<file path="src/rtl/calc_pkg.sv">
// Shared command codes, calc status encoding and sequencer state encoding.
package calc_pkg;

  localparam int unsigned CMD_W = 4;

  localparam logic [CMD_W-1:0] CMD_ADD  = 4'hA;
  localparam logic [CMD_W-1:0] CMD_SUB  = 4'hB;
  localparam logic [CMD_W-1:0] CMD_MUL  = 4'hC;
  localparam logic [CMD_W-1:0] CMD_EQ   = 4'hD;
  localparam logic [CMD_W-1:0] CMD_BKSP = 4'hE;
  localparam logic [CMD_W-1:0] CMD_CLR  = 4'hF;

  typedef enum logic [1:0] {
    STAT_READY = 2'd0,
    STAT_BUSY  = 2'd1,
    STAT_ERROR = 2'd2
  } calc_status_t;

  typedef logic [2:0] seq_state_t;

  localparam seq_state_t S_IDLE     = 3'd0;
  localparam seq_state_t S_ISSUE    = 3'd1;
  localparam seq_state_t S_SETTLE   = 3'd2;
  localparam seq_state_t S_WAIT     = 3'd3;
  localparam seq_state_t S_RECOVER  = 3'd4;
  localparam seq_state_t S_WAIT_CLR = 3'd5;

endpackage

</file>
<file path="src/rtl/cmd_fifo.sv">
// Small synchronous command FIFO; flush overrides push and pop.
module cmd_fifo
  import calc_pkg::*;
#(
  parameter int unsigned DEPTH = 8
) (
  input  logic                     clock,
  input  logic                     reset,
  input  logic                     push,
  input  logic                     pop,
  input  logic                     flush,
  input  logic [CMD_W-1:0]         din,
  output logic [CMD_W-1:0]         dout,
  output logic                     full,
  output logic                     empty,
  output logic [$clog2(DEPTH):0]   level
);

  localparam int unsigned AW = $clog2(DEPTH);
  localparam int unsigned LW = AW + 1;

  logic [CMD_W-1:0] mem [DEPTH];
  logic [AW-1:0]    rd_ptr;
  logic [AW-1:0]    wr_ptr;
  logic [LW-1:0]    count;
  logic             do_push;
  logic             do_pop;

  assign full    = (count == LW'(DEPTH));
  assign empty   = (count == '0);
  assign level   = count;
  assign dout    = mem[rd_ptr];
  assign do_push = push && !full;
  assign do_pop  = pop && !empty;

  always_ff @(posedge clock) begin
    if (reset || flush) begin
      rd_ptr <= '0;
      wr_ptr <= '0;
      count  <= '0;
    end else begin
      if (do_push) wr_ptr <= wr_ptr + AW'(1);
      if (do_pop)  rd_ptr <= rd_ptr + AW'(1);
      case ({do_push, do_pop})
        2'b10:   count <= count + LW'(1);
        2'b01:   count <= count - LW'(1);
        default: count <= count;
      endcase
    end
  end

  // Storage needs no reset; occupancy is tracked by count.
  always_ff @(posedge clock) begin
    if (do_push && !flush) mem[wr_ptr] <= din;
  end

endmodule

</file>
<file path="src/rtl/calc_seq.sv">
// Issues queued keypad commands to calc one at a time, with error/timeout recovery.
module calc_seq
  import calc_pkg::*;
#(
  parameter int unsigned DEPTH   = 8,
  parameter int unsigned TIMEOUT = 1024
) (
  input  logic                   clock,
  input  logic                   reset,
  input  logic [3:0]             in_cmd,
  input  logic                   in_valid,
  output logic                   in_ready,
  output logic [3:0]             calc_cmd,
  output logic                   calc_stb,
  input  logic [1:0]             calc_status,
  output logic [$clog2(DEPTH):0] level,
  output logic                   busy,
  output logic                   error,
  output logic                   timeout,
  input  logic                   err_ack
);

  localparam int unsigned CW = $clog2(TIMEOUT + 1);

  seq_state_t       state;
  seq_state_t       state_nx;
  logic [CW-1:0]    cnt;
  logic [CMD_W-1:0] head;
  logic             full;
  logic             empty;
  logic             pop;
  logic             flush;
  logic             load_cmd;
  logic             load_clr;
  logic             cnt_clr;
  logic             cnt_inc;
  logic             set_err;
  logic             set_to;

  assign in_ready = !full && (state != S_RECOVER);
  assign busy     = (state != S_IDLE);

  cmd_fifo #(.DEPTH(DEPTH)) u_fifo (
    .clock (clock),
    .reset (reset),
    .push  (in_valid && in_ready),
    .pop   (pop),
    .flush (flush),
    .din   (in_cmd),
    .dout  (head),
    .full  (full),
    .empty (empty),
    .level (level)
  );

  always_ff @(posedge clock) begin
    if (reset) state <= S_IDLE;
    else       state <= state_nx;
  end

  // Next state and per-cycle control strobes.
  always_comb begin
    state_nx = state;
    pop      = 1'b0;
    flush    = 1'b0;
    load_cmd = 1'b0;
    load_clr = 1'b0;
    cnt_clr  = 1'b0;
    cnt_inc  = 1'b0;
    set_err  = 1'b0;
    set_to   = 1'b0;
    case (state)
      S_IDLE: begin
        if (!empty) begin
          pop      = 1'b1;
          load_cmd = 1'b1;
          state_nx = S_ISSUE;
        end
      end
      S_ISSUE:  state_nx = S_SETTLE;
      S_SETTLE: begin
        cnt_clr  = 1'b1;
        state_nx = S_WAIT;
      end
      S_WAIT: begin
        if (calc_status == STAT_READY) begin
          state_nx = S_IDLE;
        end else if (calc_status == STAT_ERROR) begin
          set_err  = 1'b1;
          load_clr = 1'b1;
          state_nx = S_RECOVER;
        end else if (cnt == CW'(TIMEOUT)) begin
          set_to   = 1'b1;
          load_clr = 1'b1;
          state_nx = S_RECOVER;
        end else begin
          cnt_inc = 1'b1;
        end
      end
      S_RECOVER: begin
        flush    = 1'b1;
        state_nx = S_WAIT_CLR;
      end
      S_WAIT_CLR: begin
        if (calc_status == STAT_READY) state_nx = S_IDLE;
      end
      default: state_nx = S_IDLE;
    endcase
  end

  // Command/strobe registers are loaded on the way into ISSUE or RECOVER.
  always_ff @(posedge clock) begin
    if (reset) begin
      calc_cmd <= '0;
      calc_stb <= 1'b0;
      cnt      <= '0;
      error    <= 1'b0;
      timeout  <= 1'b0;
    end else begin
      calc_stb <= load_cmd || load_clr;
      if (load_cmd)      calc_cmd <= head;
      else if (load_clr) calc_cmd <= CMD_CLR;
      if (cnt_clr)       cnt <= '0;
      else if (cnt_inc)  cnt <= cnt + CW'(1);
      if (set_err)       error <= 1'b1;
      else if (err_ack)  error <= 1'b0;
      if (set_to)        timeout <= 1'b1;
      else if (err_ack)  timeout <= 1'b0;
    end
  end

endmodule

</file>
<file path="config.mk">
export PLATFORM = ihp-sg13g2
export DESIGN_NAME = calc_seq
export DESIGN_NICKNAME = d
export VERILOG_FILES = /design/src/rtl/calc_pkg.sv /design/src/rtl/cmd_fifo.sv /design/src/rtl/calc_seq.sv
export SDC_FILE = /design/constraint.sdc
export NUM_CORES = 1
export LEC_CHECK = 0
export ABC_AREA = 1
export ABC_CLOCK_PERIOD_IN_PS = 1500
export BUFFER_PORTS_ARGS = -buffer_cell sg13g2_buf_4
export CORE_MARGIN = 20
export CORE_UTILIZATION = 50
export DETAILED_ROUTE_END_ITERATION = 10
export PLACE_DENSITY = 0.7
export SYNTH_ARGS = -nofsm -noshare
export SYNTH_HDL_FRONTEND = slang
export SYNTH_SLANG_ARGS = --single-unit
</file>
<file path="constraint.sdc">
create_clock -name clock -period 1.5 [get_ports clock]
set_input_delay 0.075 -clock clock [delete_from_list [all_inputs] [get_ports clock]]
set_output_delay 0.075 -clock clock [all_outputs]
set_load 0.05 [all_outputs]
</file>
==> impl_results.md, run 1 <==
- Critical R2R Launch: u_fifo.level[1]
- Crit Path Max Fanout: 8
- 1st-iter DRT viols: 144
- Final period util: 88.9%
- Clock latency on the worst-skew pair: 0.33 ns
- Max Clk Rate: 0.750 GHz
- Area delta synth->final: 22.3%
- Placed cell areas: 6710 um2
- Slew @ Worst Pin: 0.289 ns
- Gate Count Post-Synth: 391
- GP Congestion: 0.463
- Max-fanout violation count: 1
- Syn avg cell area: 15.2 um2
- CTS tree: built
- Port bufs: 22
- Synth unique cells: 27
- Primary FF master, synth: dfrbpq_1
- CTS H-tree depth: 4
- DRC: 0
- WP data arrival: 1.53 ns
- Max stage delay on crit path: 0.29 ns
- # nets final: 514
- Number of cells on the critical path: 6
- Final Hold Viols: 0
- Post-layout min period: 1.33 ns
- Metal2 Wirelength: 5320 um
- Crit path to: u_fifo.mem[1][2]
- Critical path required time: 1.69 ns
- Commonest non-fill, non-tap cell in the layout: nand2_1
- Setup ws final: 0.167 ns
- # rows: 28
- Initial antenna violation count: 0
- CP delay by family, top: simple AND/OR/NAND/NOR gates
- DP HPWL: 7090 um
- Num ports: 23
- Critical-path cell list: nor2_2, nand3_1, nand3_1, nor2b_2, nand3_1, o21ai_1
- Leak: 0.299 uW
- Vias in the first global route: 2780
- Die X: 149 um
- Yosys top cell by area: dfrbpq_1
- Leading cell types in the layout, fill and taps excluded: nand2_1 (82), dfrbpq_1 (66), tiehi (66)
- Hold Crit Start: in_cmd[0]
- Metal4 wire len: 109 um
- Largest vdd supply drop: 7.84 mV
- 1st-pass router iterations: 4
- Initial Util: 51.7%
- Core area: 11500 um2
- Yosys warnings: 1
- N_taps: 0
- # diodes: 0
- Setup TNS: 0 ns
- R2R depth: 6
- Worst Setup SP: u_fifo.level[1]
- Place WS: 0.154 ns
- Critical path type: flop to flop
- Register-to-Register Setup Slack: 0.17 ns
- RSZ-0062 raised after global routing: true
- Hold Crit Class: input port to flop
- Via count: 2672
- Reg clk slew, reported paths: 0.03 ns
- Synth top area cells: dfrbpq_1 (54%), nand2_1 (10%), nand3_1 (6.9%)
- Gr ovfl total: 0
- Pins Over Slew Limit: 0
- # Max-Cap Violations: 0
- Non-filler cells, final: 516
- Largest net degree at the start of global routing: 17
- PwrDens: 823 nW/um2
- Final instance area: 7260 um2
- Clock sink total: 66
- Outcome: complete, but fails checks
- CTS buffer count: 17
- Die extent in y: 149 um
- Cell mode on critical path: nand3_1
- CTS Buffer Depth: 2
- Failing checks: max-fanout violations
- Routed Antenna Nets: 0
- Worst Clk Skew: 0.00429 ns
- Gr usage total: 6.53%
- Slowest cell on the critical path: nand3_1
- Share of layout cells above drive strength 1: 11.0%
- Drt total wl: 9450 um
- FF-to-FF End: u_fifo.mem[1][2]
- Part of the Yosys area used for sequential elements: 54.5%
- Worst Path Buf+Inv: 0
- Top-area cell type share of the netlist area: 54.5%
- Routed wl Metal3: 4020 um
- Mapped Area: 5940 um2
- Root Driver: buf_4
- WHS Path Cells: 3
- Vias per inst: 5.18
- Max-Slew Margin vs Limit: 88.5%
- Finish-stage setup viols: 0
- Placed cell count: 480
- Critical path capture point type: flop
- First-pass GRT wire length: 16200 um
- Synth Register Bits: 66
- CP Launch Type: flop
- Routed WL per cell: 18.3 um
- Die Footprint: 22200 um2
==> worst min path at each step <==
stage,endpoint,slack (ns)
after floorplan,error,0.13
after global placement,timeout,0.24
after detailed placement,timeout,0.24
after CTS,u_fifo.mem[1][0],0.08
after global routing,u_fifo.mem[1][0],0.07
final,u_fifo.mem[1][0],0.08
==> power breakdown <==
part	switching, uW	internal (uW)	total, uW
logic	912	592	1500
clock network	511	831	1340
registers	174	2960	3130
total	1600	4380	5980
==> cells in the mapped netlist (all sizes together), types with 8 or more instances <==
cell,count
nand2,88
dfrbpq,66
nand3,45
inv,42
o21ai,41
a21oi,23
nor2,23
nand2b,19
nor3,15
buf,11
nor2b,8
==> registers in the layout (all words and copies together), names as in the netlist, named ones only <==
register	flops
calc_cmd	4
error	1
u_fifo.level	4
u_fifo.mem	32
state	3
cnt	11
u_fifo.rd_ptr	3
calc_stb	1
u_fifo.wr_ptr	3
timeout	1
==> what timing repair did <==
item                       CTS  global route
hold buffers                 4             0
resized for setup            0             2
setup endpoints to repair    0             5
setup buffers                0             1
hold endpoints to repair     5             0
==> metrics by stage <==
stage | power (uW) | hold WS, ns | util [%]
after detailed placement | 4660 | 0.243 | 58.4
after CTS | 6030 | 0.0768 | 63.1
final | 5980 | 0.0758 | 63.2
after global placement | 4630 | 0.240 | 58.4
after floorplan | 4220 | 0.128 | -
after global routing | 6320 | 0.0659 | 63.2
==> metal layers <==
layer | vias up | track usage (%) | share of wire, %
Metal3 | 28 | 9.91 | 43
Metal1 | 1503 | - | -
Metal2 | 1141 | 17.1 | 56
Metal5 | - | 0 | 0
Metal4 | 0 | 0 | 1.2
==> logic make-up (layout without fill, tap and decap cells) <==
group / count (synthesis) / count (layout) / share of synthesized area [%]
simple gates: 202 / 202 / 28.3
flops: 66 / 66 / 54.5
compound gates: 65 / 65 / 10.1
buf+inv: 53 / 113 / 6.08
xor+xnor: 4 / 4 / 0.978
other cells: 1 / 66 / 0.122
==> worst register-to-register path, stage by stage, from the launching register on <==
cell      delay, ns
dfrbpq_1       0.24
nor2_2         0.07
nand3_1        0.05
nand3_1        0.23
nor2b_2        0.16
nand3_1        0.29
o21ai_1        0.14
==> final cells by class <==
class / instances / area [um2]
clock buffer: 17 / 392
clock inverter: 14 / 76.2
fill: 610 / 4220
inverter: 42 / 247
multi-input combinational: 271 / 2340
sequential: 66 / 3230
tie: 66 / 479
timing repair buffer: 40 / 495
Power figures use the tool's default switching activity.
==> run 2: changes to the inputs <==
--- a/config.mk
+++ b/config.mk
@@ -11,7 +11,9 @@
 export CORE_MARGIN = 20
 export CORE_UTILIZATION = 50
 export DETAILED_ROUTE_END_ITERATION = 10
+export GPL_TIMING_DRIVEN = 0
 export PLACE_DENSITY = 0.7
 export SYNTH_ARGS = -nofsm -noshare
 export SYNTH_HDL_FRONTEND = slang
+export SYNTH_HIERARCHICAL = 1
 export SYNTH_SLANG_ARGS = --single-unit
==> impl_results.md, run 2 <==
- Finish-stage setup viols: 0
- Core area: 11500 um2
- Top-area cell type share of the netlist area: 54.2%
- Part of the Yosys area used for sequential elements: 54.2%
- N_taps: 0
- Final period util: 89.7%
- Failing checks: max-fanout violations
- Top cells by instance count after synthesis: dfrbpq_1 (66), o21ai_1 (64), nand2_1 (63), nor2_1 (44), inv_1 (38)
- Die extent in y: 149 um
- R2R depth: 11
- Drt total wl: 10000 um
- Largest vdd supply drop: 12.4 mV
- # Max-Cap Violations: 0
- DRC: 0
- Critical path type: flop to flop
- Final Power: 6160 uW
- DP HPWL: 7450 um
- Final Hold Viols: 0
- Pins Over Slew Limit: 0
- Mapped Area: 5970 um2
- Top reg by flops: u_fifo/mem
- Die Footprint: 22300 um2
- Seq. cell area: 3240 um2
- Area occupied by multi-input gates: 2420 um2
- Outcome: complete, but fails checks
- Initial antenna violation count: 0
- Largest net degree at the start of global routing: 17
- Largest regs: u_fifo/mem: 32 flops, cnt: 11 flops
- Synth Register Bits: 66
- Final hold slack: 0.102 ns
- Gate Count Post-Synth: 388
- Crit Path Max Fanout: 8
- Int Power: 4460 uW
- # rows: 28
- Non-filler cells, final: 527
- Clock sink total: 66
- Initial Util: 51.7%
- Top-count cell post-synth: dfrbpq_1
- Max reg flops: 32
- Yosys top cell by area: dfrbpq_1
- CTS buffer count: 17
- Post-layout min period: 1.35 ns
- Gr usage total: 6.53%
- Synth top area cells: dfrbpq_1 (54%), o21ai_1 (9.7%), nand2_1 (7.7%)
- # nets final: 525
- WHS Path Cells: 5
- Synth unique cells: 28
- Gr ovfl total: 0
- Worst Clk Skew: 0.00399 ns
- PwrDens: 821 nW/um2
- Primary FF master, synth: dfrbpq_1
- Area delta synth->final: 25.8%
- RSZ-0062 raised after global routing: false
- Leading cell types in the layout, fill and taps excluded: tiehi (66), o21ai_1 (64), nand2_1 (62)
- CTS tree: built
- First-pass GRT wire length: 16300 um
- Share of layout cells above drive strength 1: 16.1%
- Yosys warnings: 4
- Sequential share of power: 51.9%
- Leak: 0.290 uW
- WP data arrival: 1.55 ns
- Commonest non-fill, non-tap cell in the layout: tiehi
- Hold Crit Start: calc_status[0]
- Reg clk slew, reported paths: 0.03 ns
- CP Launch Type: flop
- Via count: 2816
- 1st-pass router iterations: 4
- Die X: 149 um
- Hold Crit Class: input port to flop
- Slew @ Worst Pin: 0.335 ns
- # diodes: 0
- Placed cell count: 480
- Vias per inst: 5.34
- Routed Antenna Nets: 0
- Critical path required time: 1.71 ns
- Critical path capture point type: flop
- Logic pwr share: 26.3%
- CTS H-tree depth: 4
- Port bufs: 22
- GP Congestion: 0.463
- Root Driver: buf_4
- Fill count: 611
- 1st-iter DRT viols: 120
- Num ports: 23
- Routed WL per cell: 19.0 um
- Syn avg cell area: 15.4 um2
- Max-Slew Margin vs Limit: 86.6%
- Sw Ratio: 27.6%
- Switching power: 1700 uW
- Max Clk Rate: 0.743 GHz
- Clock power frac: 21.9%
- Vias in the first global route: 2879
- CTS Buffer Depth: 2
- Max-fanout violation count: 1
- Clock latency on the worst-skew pair: 0.33 ns
- Fin util: 65.1%
[run 2: changes by cell type in the layout (fill, tap and decap cells not counted), moves of 5 or more]
cell           before  now
nand3_1            45   10
o21ai_1            41   64
nand2_1            82   62
nor2_1             21   41
nand2b_1           18    3
nand2_2             6   13
dfrbpq_1           66   61
dfrbpq_2            0    5
dlygate4sd3_1       4    9
[run 2: cell type report]
type / count / share of cell area (%)
tie cells: 66 / 6.38
plain buffers: 7 / 0.773
repair buffers: 44 / 7.71
clock inverters: 14 / 1.01
inverters: 43 / 3.46
flip-flops and latches: 66 / 43.2
clock buffers: 17 / 5.22
multi-input cells: 270 / 32.3
[run 2: logic make-up after synthesis]
logic type | synth area share, %
compound gates | 13.7
xor+xnor | 0.486
buf+inv | 5.29
flops | 54.2
mux | 1.22
other cells | 0.243
simple gates | 24.9
[run 2: stage by stage]
| step | worst slack [ns] | TNS (ns) | instance area [um2] |
|---|---|---|---|
| floorplan | 0.000295 | 0 | 6440 |
| global placement | -0.0864 | -0.367 | 6760 |
| detailed placement | -0.0910 | -0.554 | 6800 |
| CTS | 0.0203 | 0 | 7450 |
| global route | 0.0184 | 0 | 7510 |
| finish | 0.155 | 0 | 7510 |
[run 2: critical path: stages, from the launching register on]
cell	delay, ns
dfrbpq_1	0.17
buf_2	0.07
buf_2	0.12
inv_2	0.08
buf_2	0.10
buf_1	0.18
a21oi_1	0.10
o21ai_1	0.06
o21ai_1	0.07
mux2_1	0.14
nor2_1	0.08
nor3_1	0.05
[run 2: routing by layer]
layer	routed length (um)	part of all wire (%)	global-route usage [%]
Metal5	0	0	0
Metal4	199	2.0	0.0632
Metal3	4370	44	10.3
Metal2	5440	54	16.5
[run 2: path summary, 6_finish.rpt]
check	end	slack, ns
worst max register to register	calc_cmd[1]	0.15
worst min register to register	u_fifo/rd_ptr[2]	0.29
worst max-delay path	calc_cmd[1]	0.15
worst min-delay path	state[2]	0.10
[run 2: timing repair]
item                                    CTS  global route
resized for setup                         2             6
pin swaps                                 1             2
endpoints found under the hold margin    13             0
endpoints found under the setup margin   22            43
setup buffers                             1             6
hold buffers                              9             0
[run 2: power by group through the flow]
stage / registers [uW] / clock network (uW) / logic, uW
after floorplan: 3300 / 0 / 1010
after global placement: 3190 / 0 / 1500
after detailed placement: 3210 / 0 / 1550
after CTS: 3190 / 1380 / 1590
after global routing: 3230 / 1450 / 1810
final: 3190 / 1350 / 1620
==> run 3: changes to the inputs <==
--- a/config.mk
+++ b/config.mk
@@ -8,12 +8,13 @@
 export ABC_AREA = 1
 export ABC_CLOCK_PERIOD_IN_PS = 1500
 export BUFFER_PORTS_ARGS = -buffer_cell sg13g2_buf_4
+export CORE_ASPECT_RATIO = 1.4
 export CORE_MARGIN = 20
 export CORE_UTILIZATION = 50
 export DETAILED_ROUTE_END_ITERATION = 10
 export GPL_TIMING_DRIVEN = 0
+export HOLD_SLACK_MARGIN = 0.03
 export PLACE_DENSITY = 0.7
 export SYNTH_ARGS = -nofsm -noshare
 export SYNTH_HDL_FRONTEND = slang
-export SYNTH_HIERARCHICAL = 1
 export SYNTH_SLANG_ARGS = --single-unit
==> impl_results.md, run 3 (synthesis results as in run 1) <==
- Clock power frac: 22.3%
- # rows: 33
- CTS tree: built
- Fill count: 608
- Routed wl Metal3: 3850 um
- 1st-iter DRT viols: 88
- Failing checks: max-fanout violations
- Final Power: 6010 uW
- Hold Crit Start: calc_status[0]
- Root Driver: buf_4
- Critical path required time: 1.70 ns
- CTS H-tree depth: 4
- Via count: 2748
- Area delta synth->final: 23.0%
- Critical path capture point type: flop
- Logic pwr share: 25.6%
- Pins Over Slew Limit: 0
- Setup TNS: 0 ns
- Crit Path Max Fanout: 8
- Max reg flops: 32
- Vias in the first global route: 2759
- Vias per inst: 5.28
- Die X: 132 um
- Metal2 Wirelength: 5610 um
- Routed Antenna Nets: 0
- Gr ovfl total: 0
- Die extent in y: 169 um
- Largest net degree at the start of global routing: 17
- Metal4 wire len: 268 um
- RSZ-0062 raised after global routing: false
- N_taps: 0
- Non-filler cells, final: 520
- WHS Path Cells: 4
- Max Clk Rate: 0.777 GHz
- Clock sink total: 66
- Clock latency on the worst-skew pair: 0.33 ns
- # Max-Cap Violations: 0
- Switching power: 1610 uW
- First-pass GRT wire length: 16500 um
- Initial Util: 51.9%
- Int Power: 4400 uW
- Routed WL per cell: 18.7 um
- CTS buffer count: 17
- Critical R2R Launch: u_fifo.level[1]
- Finish-stage setup viols: 0
- 1st-pass router iterations: 5
- Place WS: 0.0852 ns
- Share of layout cells above drive strength 1: 11.9%
- # diodes: 0
- Final period util: 85.8%
- Max-Slew Margin vs Limit: 91.1%
- Leading cell types in the layout, fill and taps excluded: nand2_1 (83), dfrbpq_1 (66), tiehi (66)
- Die Footprint: 22300 um2
- Critical path type: flop to flop
- GP Congestion: 0.491
- Commonest non-fill, non-tap cell in the layout: nand2_1
- PwrDens: 823 nW/um2
- Core area: 11400 um2
- Final Hold Viols: 0
- WP data arrival: 1.48 ns
- Slew @ Worst Pin: 0.224 ns
- Sequential share of power: 52.0%
- Worst Clk Skew: 0.00583 ns
- Worst Setup SP: u_fifo.level[1]
- Placed cell count: 485
- Initial antenna violation count: 0
- Largest regs: u_fifo.mem: 32 flops, cnt: 11 flops
- Post-layout min period: 1.29 ns
- Reg clk slew, reported paths: 0.03 ns
- Leak: 0.292 uW
- Fin util: 63.9%
- Sw Ratio: 26.8%
- Largest vdd supply drop: 12.9 mV
- Hold Crit Class: input port to flop
- R2R depth: 9
- # nets final: 518
- Port bufs: 22
- Top reg by flops: u_fifo.mem
- CP Launch Type: flop
- Drt total wl: 9730 um
- Max-fanout violation count: 1
- Gr usage total: 6.63%
- Setup ws final: 0.212 ns
- Num ports: 23
- CTS Buffer Depth: 2
- DP HPWL: 7480 um
- Outcome: complete, but fails checks
- DRC: 0
==> run 3: metal layers <==
metal   vias up  GRT usage [%]  share of wire [%]
Metal1     1503              -                  -
Metal2     1187           18.4                 58
Metal3       56           9.34                 40
Metal4        2              0                2.8
Metal5        -              0              0.051
==> run 3: power groups by stage <==
| stage | combinational [uW] | sequential (uW) | clock (uW) |
|---|---|---|---|
| after floorplan | 953 | 3270 | 0 |
| after global placement | 1490 | 3140 | 0 |
| after detailed placement | 1540 | 3150 | 0 |
| after CTS | 1550 | 3130 | 1380 |
| after global routing | 1720 | 3160 | 1460 |
| final | 1540 | 3130 | 1340 |
==> run 3: final cells by class <==
cell class | count | area, um2 | area share (%)
Timing Repair Buffer | 33 | 428 | 5.86
Inverter | 42 | 247 | 3.38
Sequential cell | 66 | 3230 | 44.3
Tie cell | 66 | 479 | 6.56
Clock inverter | 14 | 76.2 | 1.04
Clock buffer | 17 | 392 | 5.37
Multi-Input combinational cell | 271 | 2340 | 32.0
Buffer | 11 | 114 | 1.56
==> run 3: worst paths after layout <==
kind	endpoint	slack, ns
max	u_fifo.mem[3][0]	0.21
min	timeout	0.06
max reg2reg	u_fifo.mem[3][0]	0.21
min reg2reg	u_fifo.mem[0][0]	0.29
==> run 3: repair_timing <==
item	4_1_cts	5_1_grt
resized for setup	0	1
hold buffers	3	0
setup buffers	0	1
endpoints found under the hold margin	10	0
setup endpoints to repair	0	16
==> run 3: worst max-delay path: stages, from the launching register on <==
cell      delay [ns]
dfrbpq_1        0.24
nor2_2          0.08
nand3_1         0.05
nand3_1         0.16
nor2b_2         0.16
nand2_2         0.10
inv_4           0.05
nand2_2         0.05
buf_1           0.14
o21ai_1         0.12
==> run 3: metrics by stage <==
stage	hold slack, ns	cell area (um2)
global route	0.0556	7300
CTS	0.0574	7300
finish	0.0589	7300
floorplan	0.128	6410
detailed placement	0.240	6780
global placement	0.239	6730
